[src/rtl/select_stage_pkg.sv]
// Shared types and constants for the N-way select stage: skid-buffer states
// and the error-counter width.
package select_stage_pkg;

  typedef enum logic [1:0] {
    ST_EMPTY = 2'd0,
    ST_ONE   = 2'd1,
    ST_FULL  = 2'd2
  } state_t;

  localparam int ERR_CNT_W = 8;

endpackage

[src/rtl/nway_mux.sv]
// Combinational N-way selector. An out-of-range select yields zero data and
// raises sel_err; NUM_INPUTS need not be a power of two.
module nway_mux #(
  parameter int DATA_WIDTH = 32,
  parameter int NUM_INPUTS = 4,
  localparam int SEL_WIDTH = $clog2(NUM_INPUTS)
) (
  input  logic [SEL_WIDTH-1:0]             sel,
  input  logic [NUM_INPUTS*DATA_WIDTH-1:0] choices,
  output logic [DATA_WIDTH-1:0]            out,
  output logic                             sel_err
);

  // Equality scan rather than a direct index so unused select codes fall
  // through to the error default instead of reading past the vector.
  always_comb begin
    out     = '0;
    sel_err = 1'b1;
    for (int i = 0; i < NUM_INPUTS; i++) begin
      if (sel == SEL_WIDTH'(i)) begin
        out     = choices[i*DATA_WIDTH +: DATA_WIDTH];
        sel_err = 1'b0;
      end
    end
  end

endmodule

[src/rtl/nway_select_stage.sv]
// Registered N-way select stage with a 2-entry skid buffer (main + skid),
// flush, and a saturating count of out-of-range selects.
module nway_select_stage
  import select_stage_pkg::*;
#(
  parameter int DATA_WIDTH = 32,
  parameter int NUM_INPUTS = 4,
  localparam int SEL_WIDTH = $clog2(NUM_INPUTS)
) (
  input  logic                             clk,
  input  logic                             rst,
  input  logic                             in_valid,
  output logic                             in_ready,
  input  logic [SEL_WIDTH-1:0]             sel,
  input  logic [NUM_INPUTS*DATA_WIDTH-1:0] choices,
  input  logic                             flush,
  output logic                             out_valid,
  input  logic                             out_ready,
  output logic [DATA_WIDTH-1:0]            out_data,
  output logic                             out_sel_err,
  output logic [ERR_CNT_W-1:0]             err_count
);

  // Handshake: a transfer happens on a rising edge where valid and ready are
  // both high; valid/data never depend on ready in the same cycle, and ready
  // is registered so there is no combinational path from out_ready to in_ready.

  state_t                  state, state_nxt;
  logic [DATA_WIDTH-1:0]   main_data, skid_data;
  logic                    main_err, skid_err;
  logic                    in_ready_q;
  logic [ERR_CNT_W-1:0]    err_cnt;

  logic [DATA_WIDTH-1:0]   mux_out;
  logic                    mux_err;
  logic                    accept, pop;
  logic                    load_main, load_skid, move_skid;
  logic                    err_inc;

  nway_mux #(
    .DATA_WIDTH (DATA_WIDTH),
    .NUM_INPUTS (NUM_INPUTS)
  ) u_mux (
    .sel     (sel),
    .choices (choices),
    .out     (mux_out),
    .sel_err (mux_err)
  );

  assign accept = in_valid & in_ready_q;
  assign pop    = (state != ST_EMPTY) & out_ready;

  always_comb begin
    state_nxt = state;
    load_main = 1'b0;
    load_skid = 1'b0;
    move_skid = 1'b0;
    case (state)
      ST_EMPTY: begin
        if (accept) begin
          state_nxt = ST_ONE;
          load_main = 1'b1;
        end
      end
      ST_ONE: begin
        if (accept && !pop) begin
          state_nxt = ST_FULL;
          load_skid = 1'b1;
        end else if (pop && !accept) begin
          state_nxt = ST_EMPTY;
        end else if (pop && accept) begin
          load_main = 1'b1;
        end
      end
      ST_FULL: begin
        if (pop) begin
          state_nxt = ST_ONE;
          move_skid = 1'b1;
        end
      end
      default: state_nxt = ST_EMPTY;
    endcase
    // Flush wins over everything, including a same-cycle accept.
    if (flush) begin
      state_nxt = ST_EMPTY;
      load_main = 1'b0;
      load_skid = 1'b0;
      move_skid = 1'b0;
    end
  end

  assign err_inc = accept & mux_err & ~flush;

  always_ff @(posedge clk) begin
    if (rst) begin
      state      <= ST_EMPTY;
      in_ready_q <= 1'b1;
      main_data  <= '0;
      main_err   <= 1'b0;
      skid_data  <= '0;
      skid_err   <= 1'b0;
      err_cnt    <= '0;
    end else begin
      state      <= state_nxt;
      in_ready_q <= (state_nxt != ST_FULL);
      if (load_main) begin
        main_data <= mux_out;
        main_err  <= mux_err;
      end else if (move_skid) begin
        main_data <= skid_data;
        main_err  <= skid_err;
      end
      if (load_skid) begin
        skid_data <= mux_out;
        skid_err  <= mux_err;
      end
      if (err_inc && (err_cnt != {ERR_CNT_W{1'b1}})) begin
        err_cnt <= err_cnt + ERR_CNT_W'(1);
      end
    end
  end

  assign in_ready    = in_ready_q;
  assign out_valid   = (state != ST_EMPTY);
  assign out_data    = out_valid ? main_data : '0;
  assign out_sel_err = out_valid ? main_err : 1'b0;
  assign err_count   = err_cnt;

endmodule

[config.mk]
export PLATFORM = ihp-sg13g2
export DESIGN_NAME = nway_select_stage
export DESIGN_NICKNAME = d
export VERILOG_FILES = /design/src/rtl/select_stage_pkg.sv /design/src/rtl/nway_mux.sv /design/src/rtl/nway_select_stage.sv
export SDC_FILE = /design/constraint.sdc
export NUM_CORES = 1
export LEC_CHECK = 0
export ABC_AREA = 1
export BUFFER_PORTS_ARGS = -buffer_cell sg13g2_buf_2
export CAP_MARGIN = 20
export CORE_MARGIN = 25
export CORE_UTILIZATION = 53
export DETAILED_ROUTE_END_ITERATION = 16
export GPL_TIMING_DRIVEN = 0
export HOLD_SLACK_MARGIN = 0.03
export PLACE_DENSITY = 0.83
export RECOVER_POWER = 25
export SYNTH_ARGS = -nofsm -noshare
export SYNTH_HDL_FRONTEND = slang
export SYNTH_SLANG_ARGS = --single-unit
[constraint.sdc]
create_clock -name clk -period 1.4 [get_ports clk]
set_clock_uncertainty 0.15 [all_clocks]
set_input_delay 0.07 -clock clk [delete_from_list [all_inputs] [get_ports clk]]
set_output_delay 0.07 -clock clk [all_outputs]
set_load 0.01 [all_outputs]
[ihp-sg13g2_excerpts/config.mk]
# Some lines of ihp-sg13g2/config.mk
# The design's config.mk overrides what is set with ?=.
export DONT_USE_CELLS += \
sg13g2_lgcp_1 \
sg13g2_sighold \
sg13g2_slgcp_1 \
sg13g2_dfrbp_2
export IO_PLACER_V ?= Metal2
export IO_PLACER_H ?= Metal3
export MIN_ROUTING_LAYER    ?= Metal2
export MAX_ROUTING_LAYER    ?= Metal5
[ihp-sg13g2_excerpts/tech.lef]
# Some lines of ihp-sg13g2/lef/sg13g2_tech.lef
LAYER Metal1
  TYPE ROUTING ;
  DIRECTION HORIZONTAL ;
  PITCH 0.42 ;
  WIDTH 0.16 ;
END Metal1
LAYER Metal2
  TYPE ROUTING ;
  DIRECTION VERTICAL ;
  PITCH 0.48 ;
  WIDTH 0.20 ;
END Metal2
LAYER Metal3
  TYPE ROUTING ;
  DIRECTION HORIZONTAL ;
  PITCH 0.42 ;
  WIDTH 0.20 ;
END Metal3
LAYER Metal4
  TYPE ROUTING ;
  DIRECTION VERTICAL ;
  PITCH 0.48 ;
  WIDTH 0.20 ;
END Metal4
LAYER Metal5
  TYPE ROUTING ;
  DIRECTION HORIZONTAL ;
  PITCH 0.42 ;
  WIDTH 0.20 ;
END Metal5
# Some lines of ihp-sg13g2/lef/sg13g2_stdcell.lef
SITE CoreSite
  CLASS CORE ;
  SIZE 0.48 BY 3.78 ;
END CoreSite
[ihp-sg13g2_excerpts/setRC.tcl]
# Some lines of ihp-sg13g2/setRC.tcl
# kohm/um and pF/um, for estimates until the routed wires are extracted.
set_layer_rc -layer Metal2 -resistance 2.53519E-03 -capacitance 1.69121E-04
set_layer_rc -layer Metal3 -resistance 1.54329E-03 -capacitance 1.82832E-04
set_layer_rc -layer Metal4 -resistance 6.31424E-04 -capacitance 1.66454E-04
set_layer_rc -layer Metal5 -resistance 6.84051E-04 -capacitance 8.57431E-05
set_wire_rc -signal -resistance 2.07259E-03 -capacitance 1.73072E-04
set_wire_rc -clock -resistance 2.48603E-03 -capacitance 1.44812E-04
[ihp-sg13g2_excerpts/cells.lib]
/* Excerpt of the cell library that the flow read, with its values unchanged. It holds, for a
   selection of cell families, the type with the most total area after synthesis of run 1. Some
   cells of the worst setup path after layout of run 1 are included. Some of that path's arcs have
   their delay table, in full. Further tables are examples, with their first few index points only.
   Other cells, attributes and tables are omitted. */
/* ihp-sg13g2/lib/sg13g2_stdcell_typ_1p20V_25C.lib */
library (sg13g2_stdcell_typ_1p20V_25C) {
  delay_model : table_lookup;
  capacitive_load_unit (1,pf);
  leakage_power_unit : "1pW";
  time_unit : "1ns";
  voltage_unit : "1V";
  input_threshold_pct_fall : 50;
  input_threshold_pct_rise : 50;
  nom_temperature : 25;
  nom_voltage : 1.2;
  output_threshold_pct_fall : 50;
  output_threshold_pct_rise : 50;
  slew_lower_threshold_pct_fall : 20;
  slew_lower_threshold_pct_rise : 20;
  slew_upper_threshold_pct_fall : 80;
  slew_upper_threshold_pct_rise : 80;
  operating_conditions (sg13g2_stdcell_typ_1p20V_25C) {
    process : 1;
    temperature : 25;
    voltage : 1.2;
  }
  lu_table_template (TIMING_DELAY_7x7ds1) {
    variable_1 : input_net_transition;
    variable_2 : total_output_net_capacitance;
  }
  power_lut_template (passive_POWER_7x1ds1) {
    variable_1 : input_transition_time;
  }
  cell (sg13g2_buf_2) {
    area : 9.072;
    pin (X) {
      direction : "output";
      function : "A";
      timing () {
        related_pin : "A";
        timing_sense : positive_unate;
        timing_type : combinational;
        cell_rise (TIMING_DELAY_7x7ds1) {
          index_1 ("0.0186, 0.0966, 0.174, 0.3294, 0.6408, 1.263, 2.5074");
          index_2 ("0.001, 0.0468, 0.078, 0.1296, 0.216, 0.36, 0.6");
          values ( \
            "0.0560683, 0.126202, 0.169967, 0.241918, 0.362315, 0.562233, 0.895548", \
            "0.0935084, 0.164723, 0.20844, 0.280341, 0.400506, 0.601202, 0.934418", \
            "0.117733, 0.190429, 0.234213, 0.306203, 0.42641, 0.626761, 0.960431", \
            "0.152792, 0.229717, 0.272788, 0.344359, 0.46425, 0.664215, 0.997503", \
            "0.200937, 0.287749, 0.330368, 0.401223, 0.520785, 0.719891, 1.05289", \
            "0.26609, 0.368462, 0.411913, 0.48229, 0.601108, 0.800279, 1.13212", \
            "0.354724, 0.48041, 0.528316, 0.600564, 0.719995, 0.917843, 1.24889" \
          );
        }
      }
    }
    pin (A) {
      direction : "input";
      capacitance : 0.00261926;
    }
  }
  cell (sg13g2_dfrbpq_1) {
    area : 48.9888;
    cell_leakage_power : 510.516;
    pin (Q) {
      direction : "output";
      function : "IQ";
    }
    pin (CLK) {
      direction : "input";
      capacitance : 0.00276968;
      internal_power () {
        rise_power (passive_POWER_7x1ds1) {
          index_1 ("0.0186, 0.0966");
          values ( \
            "0.0110468, 0.0106605" \
          );
        }
      }
    }
    pin (D) {
      direction : "input";
      capacitance : 0.00141962;
    }
    pin (RESET_B) {
      direction : "input";
      capacitance : 0.00508666;
    }
    ff (IQ,IQN) {
      clear : "RESET_B'";
      clocked_on : "CLK";
      next_state : "D";
    }
  }
  cell (sg13g2_inv_1) {
    area : 5.4432;
    cell_leakage_power : 63.0032;
    pin (Y) {
      direction : "output";
      function : "!(A)";
    }
    pin (A) {
      direction : "input";
      capacitance : 0.00286745;
    }
  }
  cell (sg13g2_nand2_1) {
    area : 7.2576;
    cell_leakage_power : 81.2456;
    pin (Y) {
      direction : "output";
      function : "!(A*B)";
    }
    pin (A) {
      direction : "input";
      capacitance : 0.00288593;
    }
    pin (B) {
      direction : "input";
      capacitance : 0.00297812;
    }
  }
  cell (sg13g2_o21ai_1) {
    area : 9.072;
    cell_leakage_power : 126.64;
    pin (Y) {
      direction : "output";
      function : "!((A1+A2)*B1)";
      timing () {
        related_pin : "A2";
        timing_sense : negative_unate;
        timing_type : combinational;
        cell_fall (TIMING_DELAY_7x7ds1) {
          index_1 ("0.0186, 0.0966, 0.174, 0.3294, 0.6408, 1.263, 2.5074");
          index_2 ("0.001, 0.0234, 0.039, 0.0648, 0.108, 0.18, 0.3");
          values ( \
            "0.0393224, 0.133673, 0.19786, 0.304057, 0.481726, 0.777599, 1.27088", \
            "0.0625656, 0.168741, 0.233757, 0.340186, 0.518086, 0.81456, 1.30742", \
            "0.0752713, 0.197652, 0.26575, 0.373535, 0.551716, 0.848064, 1.34173", \
            "0.0903018, 0.244209, 0.320506, 0.435625, 0.617644, 0.914489, 1.40805", \
            "0.105905, 0.314431, 0.408094, 0.540585, 0.739224, 1.04678, 1.54334", \
            "0.119384, 0.412472, 0.536391, 0.703169, 0.938571, 1.28172, 1.80436", \
            "0.127418, 0.532428, 0.707497, 0.935265, 1.23622, 1.65535, 2.25106" \
          );
        }
      }
    }
    pin (A1) {
      direction : "input";
      capacitance : 0.00337155;
    }
    pin (A2) {
      direction : "input";
      capacitance : 0.0033406;
    }
    pin (B1) {
      direction : "input";
      capacitance : 0.00320963;
    }
  }
}
* Word-level counts from Yosys, hierarchy flattened *
Cells that the tools add are included.

word-level totals
  output and inout bits = 43
  word-level logic and storage cells = 62
  register bits = 77

cells by class
  equal/unequal tests = 7
  reductions and logical operators = 10
  bitwise logic cells = 5
  $add $sub $neg = 1
  muxes and demuxes = 32

operators by type and width
  kind                                                 number
  two-way mux 32 bit                                   7
  two-way mux 1 bit                                    18
  two-way mux 2 bit                                    5
  adder 8 x 1 -> 8 bit, second input constant          1
  != test 8 bit, second input constant                 1
  equality test 2 bit, second input constant           3
  case mux 2 bit (3 select lines)                      1
  AND 1 bit                                            4
  equality test 2 x 1 -> 1 bit, second input constant  2
  logical AND 1 bit                                    4
  logical NOT 2 bit                                    2
  nonzero test 2 bit                                   2
  logical NOT 1 bit                                    2
  != test 2 bit, second input constant                 1
  case mux 1 bit (2 select lines)                      1
  inverter 1 bit                                       1

* Longest topological paths before layout *
Gate-level depths: netlist of run 1.

  word-level depth = 9
  gate-level depth with buffers = 13
  gate-level depth less buffers = 9

* Modules after synthesis *
From an unflattened synthesis of run 1, not the netlist that was laid out.

unflattened totals
  cells, all modules = 830
  area, all modules = 11022.4 sq um

modules (own cells, without submodules)
  module             times used  cells each  area an instance (sq um)
  nway_select_stage  1           550         7968.8
  nway_mux           1           280         3053.6

* Worst setup path before layout of run 1 *
OpenSTA, ideal clock, no wires.

  kind = reg-to-reg
  start = register state[0]
  end = register main_data[23]
  clock period less this slack = 1.167 ns
  arrival time = 0.895 ns
  path buffers = 4
  path slack = 0.233 ns
  cell stages (with the launch flop) = 14
  required time = 1.128 ns
  path through = dfrbpq_1 > nor2_2 > buf_8 > inv_4 > nor2_2 > inv_1 > nand2_2 > buf_8 > nand2_2 > buf_8 > buf_16 > nand2_2 > nand2_2 > a21oi_2

on the way
  word-level cells in the longest chain between the ends = 9

RTL lines
  element                                                          RTL line                  RTL
  start, declared                                                  nway_select_stage.sv:28   state_t state, state_nxt;
  start signal, assigned                                           nway_select_stage.sv:104  state <= state_nxt;
  nonzero test 2 bit (*)                                           -
  net out_valid                                                    nway_select_stage.sv:17   output logic out_valid,
  AND 1 bit (*)                                                    nway_select_stage.sv:51   assign pop = (state != ST_EMPTY) & out_ready;
  logical AND 1 bit                                                nway_select_stage.sv:71   end else if (pop && accept) begin
  two-way mux 1 bit                                                nway_select_stage.sv:71
  two-way mux 1 bit                                                nway_select_stage.sv:69   end else if (pop && !accept) begin
  two-way mux 1 bit                                                nway_select_stage.sv:66   if (accept && !pop) begin
  case mux 1 bit (2 select lines)                                  nway_select_stage.sv:58   case (state)
  two-way mux 1 bit                                                nway_select_stage.sv:84   if (flush) begin
  two-way mux 32 bit / nonzero test 2 bit (equally long branches)  -
  end signal, assigned                                             nway_select_stage.sv:107  main_data <= mux_out;
  end signal, assigned                                             nway_select_stage.sv:110  main_data <= skid_data;
  end, declared                                                    nway_select_stage.sv:29   logic [DATA_WIDTH-1:0] main_data, skid_data;

The timed path passes the listed nets; every way through them passes the cells marked *.
A chain may end at the register's enable or synchronous reset.

* Worst setup path after layout of run 1 *
  start = input sel[0]
  end = register main_data[27]

on the way
  word-level cells in the longest chain between the ends = 6

RTL lines
  element                           RTL line                  RTL
  start, declared                   nway_select_stage.sv:14   input logic [SEL_WIDTH-1:0] sel,
  logical NOT 2 bit                 nway_mux.sv:20            if (sel == SEL_WIDTH'(i)) begin
  two-way mux 32 bit (3 in series)  nway_mux.sv:20
  two-way mux 32 bit (*)            nway_mux.sv:20
  two-way mux 32 bit (*)            nway_select_stage.sv:106  if (load_main) begin

Every way passes the cells marked *; elsewhere a longest branch is shown, timed or not.

* Use of the excerpt's cells after synthesis of run 1 *
instances and area
  library cell                   number  area of all instances (sq um)
  dfrbpq_1                       68      3331.2
  nand2_1                        196     1422.5
  o21ai_1                        86      780.2
  inv_1                          127     691.3
  buf_2                          11      99.8
  types not in the excerpt (17)  250     2600.0
  all cells                      738     8925.0

* Slew, load and delay along the final worst setup path of run 1 *
Loads are pin plus wire capacitance. Wire resistance can move a delay away from a plain table lookup.

start of the path
  kind = input-to-reg
  arrival at the input port = 0.0700 ns

arc by arc
  library cell  timing arc  transitions   wire delay to the input (ns)  slew at the input (ns)  fanout  load capacitance (pF)  cell delay (ns)
  buf_2         A to X      fall to fall  0.0001                        0.0002                  2       0.0100                 0.0644
  buf_4         A to X      fall to fall  0.0002                        0.0272                  3       0.0213                 0.0806
  buf_2         A to X      fall to fall  0.0001                        0.0304                  8       0.0518                 0.1335
  nand2_1       A to Y      fall to rise  0.0006                        0.0881                  1       0.0104                 0.0764
  buf_4         A to X      rise to rise  0.0002                        0.0637                  2       0.0265                 0.1158
  buf_2         A to X      rise to rise  0.0003                        0.0433                  8       0.0672                 0.1662
  buf_4         A to X      rise to rise  0.0010                        0.1430                  3       0.0304                 0.1548
  buf_4         A to X      rise to rise  0.0004                        0.0500                  8       0.0677                 0.1410
  o21ai_1       A2 to Y     rise to fall  0.0022                        0.0823                  1       0.0047                 0.0753
  nor2_1        A to Y      fall to rise  0.0000                        0.0463                  2       0.0157                 0.1376
  nand2_1       A to Y      rise to fall  0.0004                        0.1473                  1       0.0222                 0.1818
  nand2_2       B to Y      fall to rise  0.0006                        0.1590                  1       0.0151                 0.0902
  a21oi_2       A1 to Y     rise to fall  0.0003                        0.0659                  1       0.0031                 0.0577

at the end point
  arrival time = 1.5518 ns
  required time = 1.4649 ns
  path slack = -0.0869 ns

==> run metrics, run 1 <==
status finished, violations left; failing checks fanout limit, setup timing; Max Slew Vio Count 0; DP Area 0.01129 mm2; core area 0.01611 mm2; DP HPWL 20590 um; CP Capture Type flip-flop; TritonCTS buffer count 17; first-pass GRT wire length between 50000 and 60000 um; post-synthesis sequential area ratio approximately 37%; worst-margin pin slew 0.2564 ns; Metal4 WL post-DR 8494 um; initial core utilization 55.41%; Max IR drop VDD 0.01288 V; root buffer cell buf_4; CTS max path bufs 2; via count 7631; CP max-delay cell nand2_1; vias per cell 6.296; CTS H-tree lvls 4; total I/O pin count 178; most frequent cells in the layout buf_2, nand2_1, dlygate4sd3_1; setup ws final -0.08693 ns; uppermost routed layer Metal5; WS Path Type in -> reg; RSZ-0062 raised after global routing yes; Total Routing Usage GR 15.17%; ANT nets after route 0; largest net degree at the start of global routing 17; Hold Fails Final Rpt 0; WL Metal2 17560 um; Clock Latency Late Sink about 0.33 ns; Clock Pin Slew Worst Setup and Hold Paths 0.04 ns; post-route cell area around 0.015 mm2; flop and latch count out of synthesis 68; Power per Cell Area 375.3 mW/mm2; critical path launch point type input pin; Syn-to-layout area delta 64.36%; Residual DRC 0; Final nets 1337; routed wire length 40660 um; Final setup viols 31; arrival time of the worst setup path 1.55 ns; WL per Instance 33.54 um; Die Y 179.8 um; PortBufs 168; Antenna Cells 0; share of layout cells above drive strength 1 28.71%; post-synth cell types 22; vias in the first global route 6698; die area 0.03232 mm2; CP Cell Sequence buf_2 > buf_4 > buf_2 > nand2_1 > buf_4 > buf_2 > buf_4 > buf_4 > o21ai_1 > nor2_1 > nand2_1 > nand2_2 > a21oi_2; CTS tree built; post-synthesis cell count 738; Tapcells 0; leakage power 0.2725 uW; GPL Wtd Cong 0.5950; setup TNS -1.109 ns; max cap viols 0; Synth warnings 1; most used cell, CP buf_4; FP Rows 33; Worst Path Required 1.46 ns; initial DRC count 1028; commonest non-fill, non-tap cell in the layout buf_2; Max Fclk roughly 670 MHz; Avg Synthesized Cell Area 12.09 um2; Worst path max stage delay 0.18 ns; Hold Crit Class in -> reg; final std cells w/o fill 1212; Metal3 wire length 14430 um; die width 179.8 um; GRT overflow 0; fin crit share 106.2%; drt pass-1 iters 5; CP max FO 8; min cycle time layout 1.487 ns; synthesized area 0.008925 mm2; pins over their fanout limit 1; Cells after DPL 1022; clk sinks 68; worst hold margin 0.09189 ns; Rel. slew slack 89.78%; antenna violations before repair 0
[flip-flops by register name (all words and copies together) (netlist names)]
signal and cells:
in_ready 1, main_data 32, main_err 1, skid_data 32
state 2
[metrics by stage]
step           setup WS, ns  utilization [%]  power [uW]
5_1_grt             -0.1800            91.08        5643
6_report           -0.08693            91.08        5506
2_1_floorplan        0.2328                -        3221
3_5_place_dp        -0.5865            70.10        3514
4_1_cts            -0.01822            87.97        5236
3_3_place_gp         0.1291            68.21        3463
[routing by layer]
metal	vias up	GRT usage, %
Metal1	3149	-
Metal2	3458	39.93
Metal3	993	19.26
Metal4	31	4.452
Metal5	-	0
[cell usage after synthesis]
master / number / area, um2
nand2_1: 196 / 1422
inv_1: 127 / 691.3
o21ai_1: 86 / 780.2
dfrbpq_1: 68 / 3331
nor2_1: 67 / 486.3
a21oi_1: 46 / 417.3
nand2_2: 45 / 489.9
a21oi_2: 20 / 290.3
buf_1: 19 / 137.9
buf_2: 11 / 99.79
buf_4: 11 / 159.7
nand3_1: 11 / 99.79
buf_8: 10 / 235.9
nor2_2: 6 / 65.32
nand2b_1: 5 / 45.36
buf_16: 2 / 90.72
inv_4: 2 / 21.77
nor3_1: 2 / 18.14
nand4_1: 1 / 10.89
nor3_2: 1 / 16.33
tiehi: 1 / 7.258
tielo: 1 / 7.258
[path summary, 6_finish.rpt]
check | start | endpoint | slack, ns | cells past startpoint
worst min register to register | main_err$_SDFFE_PP0P_ | main_err$_SDFFE_PP0P_ | 0.14 | 2
worst min-delay path | flush | main_data[28]$_SDFFE_PP0P_ | 0.09 | 5
worst max register to register | state[0]$_SDFF_PP0_ | main_data[5]$_SDFFE_PP0P_ | -0.07 | 13
worst max-delay path | sel[0] | main_data[27]$_SDFFE_PP0P_ | -0.09 | 13
[area by class of cell]
| class | instances | area (um2) |
|---|---|---|
| plain buffers | 52 | 753.0 |
| clock buffers | 17 | 391.9 |
| clock inverters | 12 | 65.32 |
| fillers | 397 | 1437 |
| inverters | 129 | 720.3 |
| multi-input cells | 486 | 4186 |
| flip-flops and latches | 68 | 3335 |
| tie cells | 76 | 551.6 |
| repair buffers | 372 | 4667 |
[critical path, delay by kind of cell]
family / cells / cell delay (ns)
buffers and inverters: 7 / 0.85
AOI/OAI and AO/OA: 2 / 0.14
and+or+nand+nor: 4 / 0.49
[cell families (layout without fill, tap and decap cells)]
kind of cell	Yosys count	count (layout)	synth area share [%]
AND/OR/NAND/NOR	334	334	29.74
other	2	76	0.1626
buffers and inverters	182	582	16.10
flip-flops	68	68	37.32
AO/OA/AOI/OAI	152	152	16.67
[repair_timing]
action | 4_1_cts | 5_1_grt
hold buffers | 136 | 0
endpoints found under the setup margin | 58 | 85
resized for setup | 31 | 64
pin swaps | 1 | 11
hold endpoints to repair | 67 | 0
setup buffers | 5 | 21
[power by group]
| part | internal, uW | switching, uW |
|---|---|---|
| Sequential | 2720 | 20.4 |
| Clock | 887 | 648 |
| Combinational | 593 | 635 |
| Total | 4200 | 1300 |
Note: power is estimated with default switching activity, not from simulation.
==> inputs of run 2 (changes only) <==
CORE_UTILIZATION = 54   (was 53)
CTS_BUF_LIST = sg13g2_buf_2   (was unset)
PLACE_DENSITY = 0.82   (was 0.83)
==> run 2 against run 1 <==
Net effect: the run still ends with fanout limit, setup timing unresolved; final cell count decreased by 0.99%; sequential share of layout area increased by 0.73 points; hold slack got worse by 0.0013 ns; clock power decreased by 50%; clock-buffer cell count unchanged; via count decreased by 9.9%; highest routed layer unchanged.
==> run metrics, run 2 (synthesis gave the netlist of run 1 again) <==
RR Startpoint state[1]$_SDFF_PP0_; Die Y 178.6 um (-0.67%); routed wire length 34200 um (-16%); via count 6874 (-9.9%); Clk pwr share 16.7% (-11 points); Regs by FF count main_data x32, skid_data x32, state x2; die area 0.03188 mm2 (-1.3%); commonest non-fill, non-tap cell in the layout buf_2; largest net degree at the start of global routing 17 (unchanged); fin crit share 102.3% (-3.9 points); Hold Crit Class in -> reg; arrival time of the worst setup path 1.47 ns (-0.08 ns); CTS H-tree lvls 4 (unchanged); Final Util 89.25% (-1.8 points); Antenna Cells 0 (unchanged); CP max-delay cell dfrbpq_2; most used cell, CP nand2_2; Max Slew Vio Count 0 (unchanged); vias per cell 5.728 (-9.0%); CTS tree built; Residual DRC 0 (unchanged); first-pass GRT wire length 47710 um (-9.0%); Gate power share 24.6% (+2.3 points); max cap viols 0 (unchanged); worst hold margin 0.09057 ns (-0.001318 ns); initial core utilization 56.04% (+0.62 points); Worst path max stage delay 0.21 ns (+0.03 ns); FP Rows 33 (unchanged); Rel. slew slack 87.94% (-1.8 points); P_sw 1089 uW (-17%); min-delay src rst; setup ws final -0.03282 ns (+0.05410 ns); Hold Fails Final Rpt 0 (unchanged); critical path launch point type flip-flop; core area 0.01593 mm2 (-1.1%); Final setup viols 9 (-71%); CP max FO 8 (unchanged); delay-heaviest family, CP buffers and inverters; Max Fclk 697.9 MHz (+3.8%); initial DRC count 593 (-42%); total I/O pin count 178 (unchanged); drt pass-1 iters 5 (unchanged); GRT overflow 0 (unchanged); Tapcells 0 (unchanged); pins over their fanout limit 1 (unchanged); switching fraction of total power 23.55% (-0.13 points); Clock Pin Slew Worst Setup and Hold Paths 0.08 ns (+0.04 ns); GPL Wtd Cong 0.5918 (-0.54%); CTS max path bufs 2 (unchanged); Int Pwr 3533 uW (-16%); Reg power frac 58.7% (+8.9 points); crit path buf inv count 7 (unchanged); Power per Cell Area 325.2 mW/mm2 (-13%); CP startpoint state[1]$_SDFF_PP0_; clk sinks 68 (unchanged); status finished, violations left; CP Cell Sequence nor2_2 > buf_8 > inv_4 > nor2_2 > inv_2 > nand2_2 > nand2_2 > buf_8 > buf_16 > buf_16 > buf_16 > nand2_2 > nand2_2 > a21oi_2; min cycle time layout 1.433 ns (-0.05410 ns); WL per Instance 28.50 um (-15%); TritonCTS buffer count 17 (unchanged); Worst Path Required 1.44 ns (-0.02 ns); Max IR drop VDD 0.005880 V (-54%); root buffer cell buf_2; Total Routing Usage GR 13.75% (-1.4 points); Syn-to-layout area delta 59.26%; RSZ-0062 raised after global routing yes; DP HPWL 19910 um (-3.3%); PortBufs 168 (unchanged); vias in the first global route 6368 (-4.9%); Clock Latency Late Sink 0.33 ns (about the same); CP Capture Type flip-flop; die width 178.6 um (-0.67%); share of layout cells above drive strength 1 28.67% (-0.046 points); most frequent cells in the layout buf_2, nand2_1, inv_1; worst-margin pin slew 0.3023 ns (+0.04596 ns); failing checks fanout limit, setup timing; WS Path Type reg -> reg; leakage power 0.2615 uW (-4.0%); antenna violations before repair 0 (unchanged); ANT nets after route 0 (unchanged); Final nets 1325 (-0.90%)
run 2: worst paths after layout:
kind / end / slack, ns / cells after the start
setup / recovery: main_data[22]$_SDFFE_PP0P_ / -0.03 / 14
hold / removal: main_err$_SDFFE_PP0P_ / 0.09 / 3
setup reg to reg: main_data[22]$_SDFFE_PP0P_ / -0.03 / 14
hold reg to reg: skid_data[25]$_SDFFE_PP0P_ / 0.20 / 2
run 2: power groups by stage:
stage	clock (uW)	combinational [uW]	sequential, uW
3_5_place_dp	0	745	2760
4_1_cts	748	1010	2710
5_1_grt	845	1210	2710
6_report	770	1140	2710
2_1_floorplan	0	462	2760
3_3_place_gp	0	704	2760
run 2: layout make-up:
class	count	area, um2
repair buffers	360	4474
multi-input cells	486	4195
flip-flops and latches	68	3335
fillers	496	1713
plain buffers	52	720.3
inverters	129	718.5
tie cells	76	551.6
clock buffers	17	154.2
clock inverters	12	65.32
run 2: per-layer routing:
layer	up-vias	routed length, um	track usage [%]
Metal1	3115	-	-
Metal2	3191	16590	36.22
Metal3	560	13170	18.71
Metal4	8	4360	2.438
Metal5	-	73	0
run 2: through the flow:
stage	TNS (ns)	setup slack (ns)	std cells	cell area, um2	total power [uW]
2_1_floorplan	0	0.2328	812	9462	3221
3_3_place_gp	0	0.1389	980	10990	3464
3_5_place_dp	-19.47	-0.5431	1021	11280	3506
4_1_cts	0	0.003807	1190	13910	4468
5_1_grt	-1.018	-0.07155	1200	14210	4772
6_report	-0.1068	-0.03282	1200	14210	4622
run 2: worst reg2reg max path: stages, from the launching register on:
cell and delay, ns:
dfrbpq_2 0.21, nor2_2 0.07, buf_8 0.08, inv_4 0.02
nor2_2 0.08, inv_2 0.04, nand2_2 0.07, nand2_2 0.08
buf_8 0.10, buf_16 0.08, buf_16 0.07, buf_16 0.08
nand2_2 0.03, nand2_2 0.06, a21oi_2 0.08
run 2: timing repair:
item                                    4_1_cts  5_1_grt
pin swaps                                     1        7
hold endpoints to repair                     67        0
resized for setup                            31       52
hold buffers                                135        0
setup buffers                                 5       10
endpoints found under the setup margin       57       80
